## src/rtl/instruction_count_reader.sv

```systemverilog
// instruction_count_reader: dumps the per-opcode count table over valid/ready.
// Walks every opcode address in order and can zero each entry once it is delivered.
//
// Ports:
//   clock, reset        rising-edge clock, async active-low reset
//   start               one-cycle dump request, honoured only when idle
//   busy, done          dump in progress / one-cycle completion pulse
//   mem_address         address to the count memory port
//   mem_readData        synchronous read data (one cycle after the address)
//   mem_writeEnable     clear-write strobe (high only in the handshake cycle)
//   mem_writeData       always zero
//   out_valid/out_ready stream handshake
//   out_icode/out_count opcode and its count
//   out_last            marks the entry for the all-ones opcode
module instruction_count_reader #(
  parameter int ICODESIZE     = 4,
  parameter int COUNTBITS     = 4,
  parameter bit CLEAR_ON_READ = 1'b1
) (
  input  logic                 clock,
  input  logic                 reset,
  input  logic                 start,
  output logic                 busy,
  output logic                 done,
  output logic [ICODESIZE-1:0] mem_address,
  input  logic [COUNTBITS-1:0] mem_readData,
  output logic                 mem_writeEnable,
  output logic [COUNTBITS-1:0] mem_writeData,
  output logic                 out_valid,
  input  logic                 out_ready,
  output logic [ICODESIZE-1:0] out_icode,
  output logic [COUNTBITS-1:0] out_count,
  output logic                 out_last
);

  typedef enum logic [2:0] {
    IDLE,
    READ,
    WAIT,
    SEND,
    FIN
  } state_t;

  localparam logic [ICODESIZE-1:0] LAST_ADDR = '1;
  localparam logic [ICODESIZE-1:0] ONE       = 1;

  state_t state;
  logic   hs;

  assign hs = out_valid & out_ready;

  // The clear has to land in the handshake cycle itself, so the strobe
  // follows out_ready directly. mem_address already equals out_icode
  // throughout SEND, which makes it the clear address too.
  assign mem_writeEnable = CLEAR_ON_READ & hs;
  assign mem_writeData   = '0;

  always_ff @(posedge clock or negedge reset) begin
    if (!reset) begin
      state       <= IDLE;
      busy        <= 1'b0;
      done        <= 1'b0;
      mem_address <= '0;
      out_valid   <= 1'b0;
      out_icode   <= '0;
      out_count   <= '0;
      out_last    <= 1'b0;
    end else begin
      unique case (state)
        IDLE: begin
          if (start) begin
            state       <= READ;
            busy        <= 1'b1;
            mem_address <= '0;
          end
        end
        READ: begin
          state <= WAIT;
        end
        WAIT: begin
          out_count <= mem_readData;
          out_icode <= mem_address;
          out_last  <= (mem_address == LAST_ADDR);
          out_valid <= 1'b1;
          state     <= SEND;
        end
        SEND: begin
          if (out_ready) begin
            out_valid <= 1'b0;
            out_last  <= 1'b0;
            if (out_last) begin
              state <= FIN;
              busy  <= 1'b0;
              done  <= 1'b1;
            end else begin
              mem_address <= mem_address + ONE;
              state       <= READ;
            end
          end
        end
        FIN: begin
          done  <= 1'b0;
          state <= IDLE;
        end
        default: begin
          state <= IDLE;
        end
      endcase
    end
  end

endmodule

```

## config.mk

```make
export PLATFORM = ihp-sg13g2
export DESIGN_NAME = instruction_count_reader
export DESIGN_NICKNAME = d
export VERILOG_FILES = /design/src/rtl/instruction_count_reader.sv
export SDC_FILE = /design/constraint.sdc
export NUM_CORES = 1
export LEC_CHECK = 0
export ABC_AREA = 1
export BUFFER_PORTS_ARGS = -buffer_cell sg13g2_buf_1
export CORE_AREA = 20 20 83 86
export CTS_CLUSTER_SIZE = 5
export DETAILED_ROUTE_END_ITERATION = 8
export DIE_AREA = 0 0 103 106
export PLACE_DENSITY = 0.68
export RECOVER_POWER = 100
export SETUP_SLACK_MARGIN = 0.15
export SLEW_MARGIN = 30
export SYNTH_ARGS = -nofsm -noshare
export SYNTH_HDL_FRONTEND = slang
export SYNTH_SLANG_ARGS = --single-unit
```

## constraint.sdc

```tcl
create_clock -name clock -period 1.6 [get_ports clock]
set_clock_uncertainty 0.05 [all_clocks]
set_input_delay 0.16 -clock clock [delete_from_list [all_inputs] [get_ports clock]]
set_output_delay 0.16 -clock clock [all_outputs]
set_load 0.05 [all_outputs]
```

==> results of run 1 <==
==> power groups by stage <==
stage,Combinational (mW),Clock [mW],Sequential (mW)
floorplan,0.331,0,1.11
global placement,0.658,0,0.922
detailed placement,0.670,0,0.927
CTS,0.670,0.169,0.917
global route,0.708,0.185,0.927
finish,0.640,0.165,0.908
==> state kept, by name (all words and copies together), names as in the netlist <==
signal	cells
state	3
busy	1
out_valid	1
out_count	4
out_icode	4
done	1
mem_address	4
out_last	1
==> cell families (layout without fill, tap and decap cells) <==
group,after synthesis,in the layout,synth area share
simple gates,53,53,0.268
buf+inv,21,49,0.0827
flops,19,19,0.558
compound gates,6,6,0.0326
mux,5,5,0.0544
other cells,1,4,0.00435
==> worst max-delay path: stages, from the launching register on <==
cell and delay, ns:
dfrbpq_1 0.23, nand2_1 0.08, nor2b_1 0.12, inv_1 0.13, nor2_1 0.16, inv_1 0.06, nand2_1 0.08, nand2_1 0.06
nand2_1 0.04
==> through the flow <==
stage                     worst slack, ns  std cells
after CTS                           0.616        136
final                               0.468        136
after global routing                0.341        136
after detailed placement            0.632        130
after global placement              0.655        130
after floorplan                     0.659        108
==> final timing paths <==
check                      slack [ns]          from              to
max                              0.47      state[1]  mem_address[2]
min                              0.10     out_ready        state[2]
max reg2reg                      0.47      state[1]  mem_address[2]
min reg2reg                      0.24  out_icode[0]    out_icode[0]
max in group asynchronous        1.04         reset    out_icode[0]
min in group asynchronous        0.16         reset    out_icode[1]
==> cell type report <==
| class | instances | area [um^2] |
|---|---|---|
| fill | 246 | 1910 |
| sequential | 19 | 931 |
| multi-input combinational | 64 | 562 |
| timing repair buffer | 27 | 196 |
| inverter | 16 | 92.5 |
| clock buffer | 5 | 45.4 |
| tie | 4 | 29.0 |
| clock inverter | 1 | 5.44 |
==> layer usage <==
layer / global-route usage / vias up
Metal1: - / 391
Metal2: 0.109 / 307
Metal3: 0.0662 / 12
Metal4: 0 / 0
Metal5: 0 / -
==> synth_stat cells, drive strengths merged <==
cell type,instances
a21oi,1
buf,5
dfrbpq,19
inv,16
mux2,5
nand2,30
nand2b,1
nand3,4
nor2,11
nor2b,1
nor3,6
o21ai,5
tielo,1
==> metrics.md, run 1 <==
| Metric | Value |
|---|---|
| Yosys warnings | `1` |
| Tapcells | `0` |
| Drt total wl | `approximately 2900 um` |
| Core Area | `roughly 3800 um^2` |
| Post-synth top area cell | `dfrbpq_1` |
| Wire per inst | `between 20 and 25 um` |
| Ports | `29` |
| Antenna diode count | `0` |
| First-pass GRT wire length | `4830 um` |
| Largest net degree at the start of global routing | `9` |
| Clock buffer depth | `2` |
| Crit path max fanout | `5` |
| CP Capture Type | `flop` |
| Detailed Route Iter0 Violations | `45` |
| Sw frac | `0.363` |
| Clock sink total | `19` |
| Overall Power | `1.71 mW` |
| Via count | `slightly above 700` |
| WP data arrival | `1.16 ns` |
| Hold Path Cell Cnt | `3` |
| Metal2 Wirelength | `roughly 1600 um` |
| Clk root buf | `buf_2` |
| Initial antenna violation count | `0` |
| DRT Pass-1 Iters | `4` |
| Via density | `about 5.2` |
| Clock Power Share | `0.096` |
| Slew @ Worst Pin | `roughly 0.23 ns` |
| Min Hold Slack | `just over 0.1 ns` |
| Cts bufs inserted | `5` |
| Starting Density | `0.442` |
| Total length of routed Metal4 wires | `just under 60 um` |
| Mean Syn Cell Area | `roughly 16 um^2` |
| Combinational fraction of design power | `0.374` |
| Register area share after synthesis | `0.558` |
| Commonest non-fill, non-tap cells in the layout | `30 x nand2_1, 27 x buf_1, 19 x dfrbpq_1, 16 x inv_1, 10 x nor2_1` |
| GRT Residual Overflow | `0` |
| Final setup viols | `0` |
| Routed Antenna Nets | `0` |
| Pint | `between 1 and 1.5 mW` |
| CP startpoint kind | `flop` |
| Num rows | `16` |
| Final hold vios | `0` |
| Net Switching | `between 0.6 and 0.7 mW` |
| Highest routed layer | `Metal4` |
| Die Width | `a little over 100 um` |
| Peak VDD IR | `approximately 3500 uV` |
| Area share of the largest cell type after synthesis | `0.558` |
| Final nets | `~150` |
| Chip height | `between 100 and 150 um` |
| Post-CTS Setup Bufs | `0` |
| Post-CTS Resized | `0` |
| Synth Cell Area | `around 1700 um^2` |
| Leak pwr | `122 nW` |
| Util after Layout | `0.493` |
| Max Freq | `~0.9 GHz` |
| CTS Hold Bufs | `0` |
| R2R depth | `8` |
| Max-Cap Viols | `0` |
| Relative slew slack | `0.908` |
| IO Port Bufs | `24` |
| Ranking of synthesized cells by area | `dfrbpq_1 56%, nand2_1 11%, mux2_1 5.4%, inv_1 4.6%, nor2_1 3.5%` |
| Cell count after synthesis | `between 100 and 150` |
| Synthesis-to-finish area growth | `11.6%` |
| Status | `finished clean` |
| RSZ-0062 raised after global routing | `no` |
| Setup TNS | `0 ns` |
| Clock Latency Late Sink | `approximately 0.19 ns` |
| Tcrit/Tclk final | `0.707` |
| # H-tree levels | `2` |
| Max-slew violation count | `0` |
| Fin area | `roughly 1900 um^2` |
| TritonCTS clock tree | `done` |
| Critical Path RT | `between 1.5 and 2 ns` |
| Vias in the first global route | `just under 800` |
| DRC viols | `0` |
| CP Class | `flop to flop` |
| Share of layout cells above drive strength 1 | `0.0588` |
| Most common cell after layout, fill and taps aside | `nand2_1` |
| Metal3 WL | `between 1000 and 1500 um` |
| GRT Util Overall | `0.0422` |
| Pins over their fanout limit | `0` |
| Sequential Power Share | `0.530` |
| PwrDens | `920 nW/um^2` |
| Clock period minus worst slack | `1.13 ns` |
| Dpl hpwl | `around 2400 um` |
| Min-delay worst type | `input port to flop` |
| Die Area | `10900 um^2` |
| Clock transition at path regs | `0.06 ns` |
| Synth unique cells | `19` |
| Area of placed instances | `roughly 1800 um^2` |
| GPL Wtd Cong | `between 0.4 and 0.5` |
| Seq cells post-synth | `19` |
No activity file was read; power rests on OpenSTA's default activity.
==> run 2, diff against run 1 <==
Settings changed: ABC_AREA 1 to 0, PLACE_DENSITY 0.68 to 0.71.
Clock period 1.6 ns to 1 ns, I/O delays scaled along.
==> run 2 against run 1 <==
  * Final area increased by 8.0%
  * Core utilization grew 3.9 points
  * Clock power grew 81%
  * Critical path type unchanged
  * Largest power group unchanged
==> metrics.md, run 2 <==
| Metric | Value |
|---|---|
| Final hold vios | `0 (unchanged)` |
| Share of layout cells above drive strength 1 | `0.145 (+0.0862)` |
| Relative slew slack | `0.903 (-0.00516)` |
| CP Class | `flop to flop` |
| CP max stage cell | `dfrbpq_1` |
| Clock period minus worst slack | `0.941 ns (-0.191 ns)` |
| Sw frac | `0.363 (+0.000371)` |
| Via count | `737 (+3.8%)` |
| Mean Syn Cell Area | `18.8 um^2 (+19%)` |
| DRC viols | `0 (unchanged)` |
| Setup TNS | `0 ns (unchanged)` |
| WP data arrival | `0.97 ns (-0.19 ns)` |
| Peak VDD IR | `6330 uV (+82%)` |
| RSZ-0062 raised after global routing | `yes` |
| Final setup viols | `0 (unchanged)` |
| Initial antenna violation count | `0 (unchanged)` |
| Most common cell after layout, fill and taps aside | `buf_1` |
| Routed Antenna Nets | `0 (unchanged)` |
| Seq cells post-synth | `19 (unchanged)` |
| Dpl hpwl | `2410 um (+0.98%)` |
| Util after Layout | `0.533 (+0.0394)` |
| Register area share after synthesis | `0.562 (+0.00368)` |
| Drt total wl | `3160 um (+7.7%)` |
| GPL Wtd Cong | `0.492 (+0.84%)` |
| Crit path max fanout | `6 (+1)` |
| CP Cell Sequence | `nand3_1, or4_1, o21ai_1, a21o_1` |
| Tcrit/Tclk final | `0.941 (+0.234)` |
| Biggest regs | `mem_address x4, out_count x4, out_icode x4` |
| IO Port Bufs | `24 (unchanged)` |
| DRT Pass-1 Iters | `4 (unchanged)` |
| Clock transition at path regs | `0.06 ns (about the same)` |
| Clock Power Share | `0.088 (-0.008)` |
| Clock sink total | `19 (unchanged)` |
| Cts bufs inserted | `5 (unchanged)` |
| CP Capture Type | `flop` |
| Critical Path RT | `1.03 ns (-0.60 ns)` |
| Clk root buf | `buf_2` |
| Clock Latency Late Sink | `0.20 ns (about the same)` |
| Top_reg_cell synth | `dfrbpq_1` |
| Chip height | `106 um (unchanged)` |
| Via density | `5.63 (+7.8%)` |
| CTS Hold Bufs | `0 (unchanged)` |
| Slew @ Worst Pin | `0.244 ns (+0.0129 ns)` |
| Ranking of synthesized cells by area | `dfrbpq_1 56%, mux2_1 8.8%, o21ai_1 5.5%, buf_8 2.8%, a21oi_1 2.7%` |
| Net Switching | `1.23 mW (+97%)` |
| Clock buffer depth | `2 (unchanged)` |
| First-pass GRT wire length | `4990 um (+3.3%)` |
| Filler cells | `223 (-9.3%)` |
| Final nets | `138 (-4.8%)` |
| Largest net degree at the start of global routing | `9 (unchanged)` |
| Pins over their fanout limit | `0 (unchanged)` |
| # H-tree levels | `2 (unchanged)` |
| Synth unique cells | `24 (+5)` |
| Area share of the largest cell type after synthesis | `0.562 (+0.00368)` |
| PwrDens | `1680 nW/um^2 (+82%)` |
| Tapcells | `0 (unchanged)` |
| Max incr delay on CP | `0.24 ns (about the same)` |
| Status | `finished clean` |
| Antenna diode count | `0 (unchanged)` |
| Ports | `29 (unchanged)` |
| Core Area | `3770 um^2 (unchanged)` |
| Vias in the first global route | `724 (-6.3%)` |
| Min-delay worst type | `input port to flop` |
| Combinational fraction of design power | `0.425 (+0.051)` |
| TritonCTS clock tree | `done` |
| Num rows | `16 (unchanged)` |
| Fin area | `2010 um^2 (+8.0%)` |
| Detailed Route Iter0 Violations | `53 (+18%)` |
| Pint | `2.15 mW (+97%)` |
| Synthesis-to-finish area growth | `21.4%` |
| Max Freq | `1.06 GHz (+20%)` |
| Most frequent cell after synthesis | `dfrbpq_1` |
| GRT Residual Overflow | `0 (unchanged)` |
| Cell count after synthesis | `88 (-16%)` |
| Post-synth top area cell | `dfrbpq_1` |
| Yosys warnings | `1 (unchanged)` |
| Max-Cap Viols | `0 (unchanged)` |
| CP startpoint kind | `flop` |
| Wire per inst | `24.1 um (+12%)` |
| Leak pwr | `118 nW (-3.5%)` |
| GRT Util Overall | `0.0438 (+0.00164)` |
| Area of placed instances | `1840 um^2 (-0.30%)` |
| FF-to-FF Start | `mem_address[1]` |
| Max-slew violation count | `0 (unchanged)` |
| CP Launch Point | `mem_address[1]` |
| Starting Density | `0.439 (-0.00288)` |
| Synth Cell Area | `1660 um^2 (-0.65%)` |
| Die Area | `10900 um^2 (unchanged)` |
| Hold_sp | `out_ready` |
| Commonest non-fill, non-tap cells in the layout | `36 x buf_1, 14 x dfrbpq_1, 10 x o21ai_1, 8 x mux2_1, 7 x inv_1` |
| Synth cell count leaders | `19 x dfrbpq_1, 10 x o21ai_1, 8 x mux2_1, 6 x inv_1` |
| Sequential Power Share | `0.487 (-0.043)` |
| Die Width | `103 um (unchanged)` |
[run 2: layout make-up]
class,instances,area [um^2],area share
clock buffers,7,59.9,0.0298
clock inverters,1,5.44,0.00271
inverters,6,32.7,0.0162
multi-input cells,55,602,0.300
flip-flops and latches,19,940,0.468
tie cells,4,29.0,0.0144
repair buffers,39,341,0.170
[run 2: worst max-delay path: cells and delay by family, from the launching register on]
family             cells  cell delay [ns]
AOI/OAI and AO/OA      2             0.17
DFF                    1             0.24
and+or+nand+nor        2             0.36
[run 2: kinds of logic after synthesis]
group | synth area share
simple gates | 0.160
compound gates | 0.112
flops | 0.562
buf+inv | 0.0745
mux | 0.0876
other cells | 0.00438
[run 2: power groups by stage]
stage          logic, mW  clock network, mW  registers, mW
2_1_floorplan      0.615                  0           2.07
3_3_place_gp        1.25                  0           1.66
3_5_place_dp        1.27                  0           1.67
4_1_cts             1.39              0.307           1.65
5_1_grt             1.54              0.336           1.68
6_report            1.43              0.299           1.64
[run 2: worst paths after layout]
| path | to | slack, ns | depth (start not counted) |
|---|---|---|---|
| worst max register to register | mem_address[3] | 0.06 | 4 |
| min in group asynchronous | state[1] | 0.09 | 1 |
| max in group asynchronous | out_icode[0] | 0.47 | 2 |
| worst max-delay path | mem_address[3] | 0.06 | 4 |
| worst min register to register | out_icode[3] | 0.26 | 2 |
| worst min-delay path | state[2] | 0.05 | 3 |
[run 2: through the flow]
stage | total power, mW | std cells | setup slack [ns] | hold WS (ns)
after floorplan | 2.69 | 91 | 0.0952 | 0.121
after global placement | 2.91 | 117 | 0.0909 | 0.236
after detailed placement | 2.94 | 117 | 0.0553 | 0.246
after CTS | 3.35 | 130 | 0.116 | 0.0385
after global routing | 3.56 | 131 | 0.0101 | 0.0310
final | 3.38 | 131 | 0.0587 | 0.0457
[run 2: what timing repair did]
item | CTS | global route
resized for setup | 10 | 10
setup buffers | 5 | 1
gates cloned | 0 | 0
pin swaps | 6 | 6
setup endpoints to repair | 14 | 19
[run 2: routing by layer]
| metal | global-route usage | wire length [um] |
|---|---|---|
| Metal5 | 0 | 0 |
| Metal4 | 0 | 109 |
| Metal3 | 0.0616 | 1270 |
| Metal2 | 0.123 | 1780 |
==> run 3, diff against run 2 <==
Settings changed: RECOVER_POWER 100 to 25.
==> run 3 against run 2 <==
  * Fmax is 1.2% higher
  * Critical endpoint unchanged
  * Power rose by 1.3%
  * Critical path depth stayed put
==> metrics.md, run 3 (same netlist as run 2, synthesis figures left out) <==
| Metric | Value |
|---|---|
| Num rows | `16 (unchanged)` |
| Dpl hpwl | `2410 um (unchanged)` |
| Relative slew slack | `0.903 (about the same)` |
| Routed Antenna Nets | `0 (unchanged)` |
| Min Hold Slack | `0.0467 ns (+0.000992 ns)` |
| Clock sink total | `19 (unchanged)` |
| Biggest regs | `mem_address x4, out_count x4, out_icode x4` |
| Max Freq | `1.07 GHz (+1.2%)` |
| Metal3 usage | `0.0616 (unchanged)` |
| Reg2reg end | `mem_address[3]` |
| Hold Path Cell Cnt | `2 (-1)` |
| GPL Wtd Cong | `0.492 (unchanged)` |
| Final hold vios | `0 (unchanged)` |
| Area of the multi-input gates | `606 um^2 (+0.60%)` |
| RSZ-0062 raised after global routing | `yes` |
| CP Cell Sequence | `nand3_1, or4_1, o21ai_1, a21o_1` |
| Vias in the first global route | `724 (unchanged)` |
| TritonCTS clock tree | `done` |
| DRC viols | `0 (unchanged)` |
| Max-slew violation count | `0 (unchanged)` |
| Tapcells | `0 (unchanged)` |
| Clock buffer depth | `2 (unchanged)` |
| Die Width | `103 um (unchanged)` |
| Die Area | `10900 um^2 (unchanged)` |
| GRT Util Overall | `0.0438 (unchanged)` |
| Gr busiest metal | `Metal2` |
| CP Buf/Inv Count | `0 (unchanged)` |
| # H-tree levels | `2 (unchanged)` |
| Via density | `5.60 (-0.41%)` |
| Max-Cap Viols | `0 (unchanged)` |
| Initial antenna violation count | `0 (unchanged)` |
| Core Area | `3770 um^2 (unchanged)` |
| Ports | `29 (unchanged)` |
| Register area | `943 um^2 (+0.39%)` |
| CP top delay family | `simple AND/OR/NAND/NOR gates` |
| WP data arrival | `0.96 ns (about the same)` |
| CP Capture Type | `flop` |
| DRT Pass-1 Iters | `4 (unchanged)` |
| Clock period minus worst slack | `0.930 ns (-0.0110 ns)` |
| CP startpoint kind | `flop` |
| Min-delay worst type | `input port to flop` |
| Filler cells | `222 (-0.45%)` |
| Critical Path RT | `1.03 ns (about the same)` |
| Overall Power | `3.42 mW (+1.3%)` |
| CTS Hold Bufs | `0 (unchanged)` |
| Hold Crit Endpoint | `out_count[3]` |
| Crit path max fanout | `7 (+1)` |
| Final nets | `138 (unchanged)` |
| Slew @ Worst Pin | `0.243 ns (-0.00102 ns)` |
| Largest net degree at the start of global routing | `9 (unchanged)` |
| Final setup viols | `0 (unchanged)` |
| Peak VDD IR | `6300 uV (-0.44%)` |
| Max incr delay on CP | `0.23 ns (about the same)` |
| Clk root buf | `buf_2` |
| Synthesis-to-finish area growth | `22.8%` |
| Status | `finished clean` |
| Detailed Route Iter0 Violations | `41 (-23%)` |
| Via count | `734 (-0.41%)` |
| CP Class | `flop to flop` |
| Cts bufs inserted | `5 (unchanged)` |
| Setup TNS | `0 ns (unchanged)` |
| Drt total wl | `3180 um (+0.73%)` |
| Antenna diode count | `0 (unchanged)` |
| Clock Latency Late Sink | `0.20 ns (about the same)` |
| Leak pwr | `117 nW (-0.67%)` |
| Starting Density | `0.439 (unchanged)` |
| Metal4 GRT Util | `0 (unchanged)` |
| Commonest non-fill, non-tap cells in the layout | `30 x buf_1, 12 x dfrbpq_1, 11 x buf_2, 10 x o21ai_1, 8 x mux2_1` |
| Clock transition at path regs | `0.06 ns (about the same)` |
| Pins over their fanout limit | `0 (unchanged)` |
| PwrDens | `1680 nW/um^2 (+0.17%)` |
| Chip height | `106 um (unchanged)` |
| FF-to-FF Start | `mem_address[0]` |
| CP max stage cell | `dfrbpq_2` |
| Tcrit/Tclk final | `0.930 (-0.0110)` |
| Wire per inst | `24.3 um (+0.73%)` |
| R2R depth | `4 (unchanged)` |
| First-pass GRT wire length | `4990 um (unchanged)` |
| R2R Setup Slk | `0.07 ns (about the same)` |
| Share of layout cells above drive strength 1 | `0.214 (+0.0687)` |
| GRT Residual Overflow | `0 (unchanged)` |
| IO Port Bufs | `24 (unchanged)` |
| Metal2 GRT Util | `0.123 (unchanged)` |
| Hold_sp | `mem_readData[3]` |
| Most common cell after layout, fill and taps aside | `buf_1` |
-- run 3: cell type report --
type                       count  share of cell area
timing repair buffer          39               0.176
sequential                    19               0.464
tie                            4              0.0143
clock inverter                 1             0.00268
inverter                       6              0.0161
multi-input combinational     55               0.298
clock buffer                   7              0.0294
-- run 3: per-stage QoR --
step	utilization	setup WS, ns	instance area (um^2)	cells
floorplan	-	0.0952	1690	91
global placement	0.487	0.0909	1840	117
detailed placement	0.487	0.0553	1840	117
CTS	0.524	0.116	1980	130
global route	0.539	0.0316	2030	131
finish	0.539	0.0698	2030	131
-- run 3: where the power goes --
part | switching [mW] | internal [mW]
logic | 0.886 | 0.582
clock network | 0.174 | 0.125
registers | 0.175 | 1.48
-- run 3: timing repair --
| action | in CTS | in global routing |
|---|---|---|
| gates resized for setup | 10 | 10 |
| pin swaps | 6 | 6 |
| endpoints found under the setup margin | 14 | 19 |
| hold endpoints to repair | 0 | 0 |
| setup buffers | 5 | 1 |
-- run 3: worst max path at each step --
stage | end | slack [ns] | cells past startpoint | startpoint
6_report | mem_address[3] | 0.07 | 4 | mem_address[0]
5_1_grt | mem_address[3] | 0.03 | 4 | mem_address[0]
4_1_cts | mem_address[0] | 0.12 | 4 | state[0]
3_5_place_dp | mem_address[2] | 0.06 | 4 | state[0]
3_3_place_gp | mem_address[2] | 0.09 | 4 | state[0]
2_1_floorplan | mem_address[3] | 0.1 | 4 | mem_address[2]
-- run 3: layer usage --
metal   wire length, um  part of all wire  up-vias
Metal4               90             0.028        0
Metal3             1280              0.40       22
Metal5                0                 0        -
Metal1                -                 -      389
Metal2             1810              0.57      323
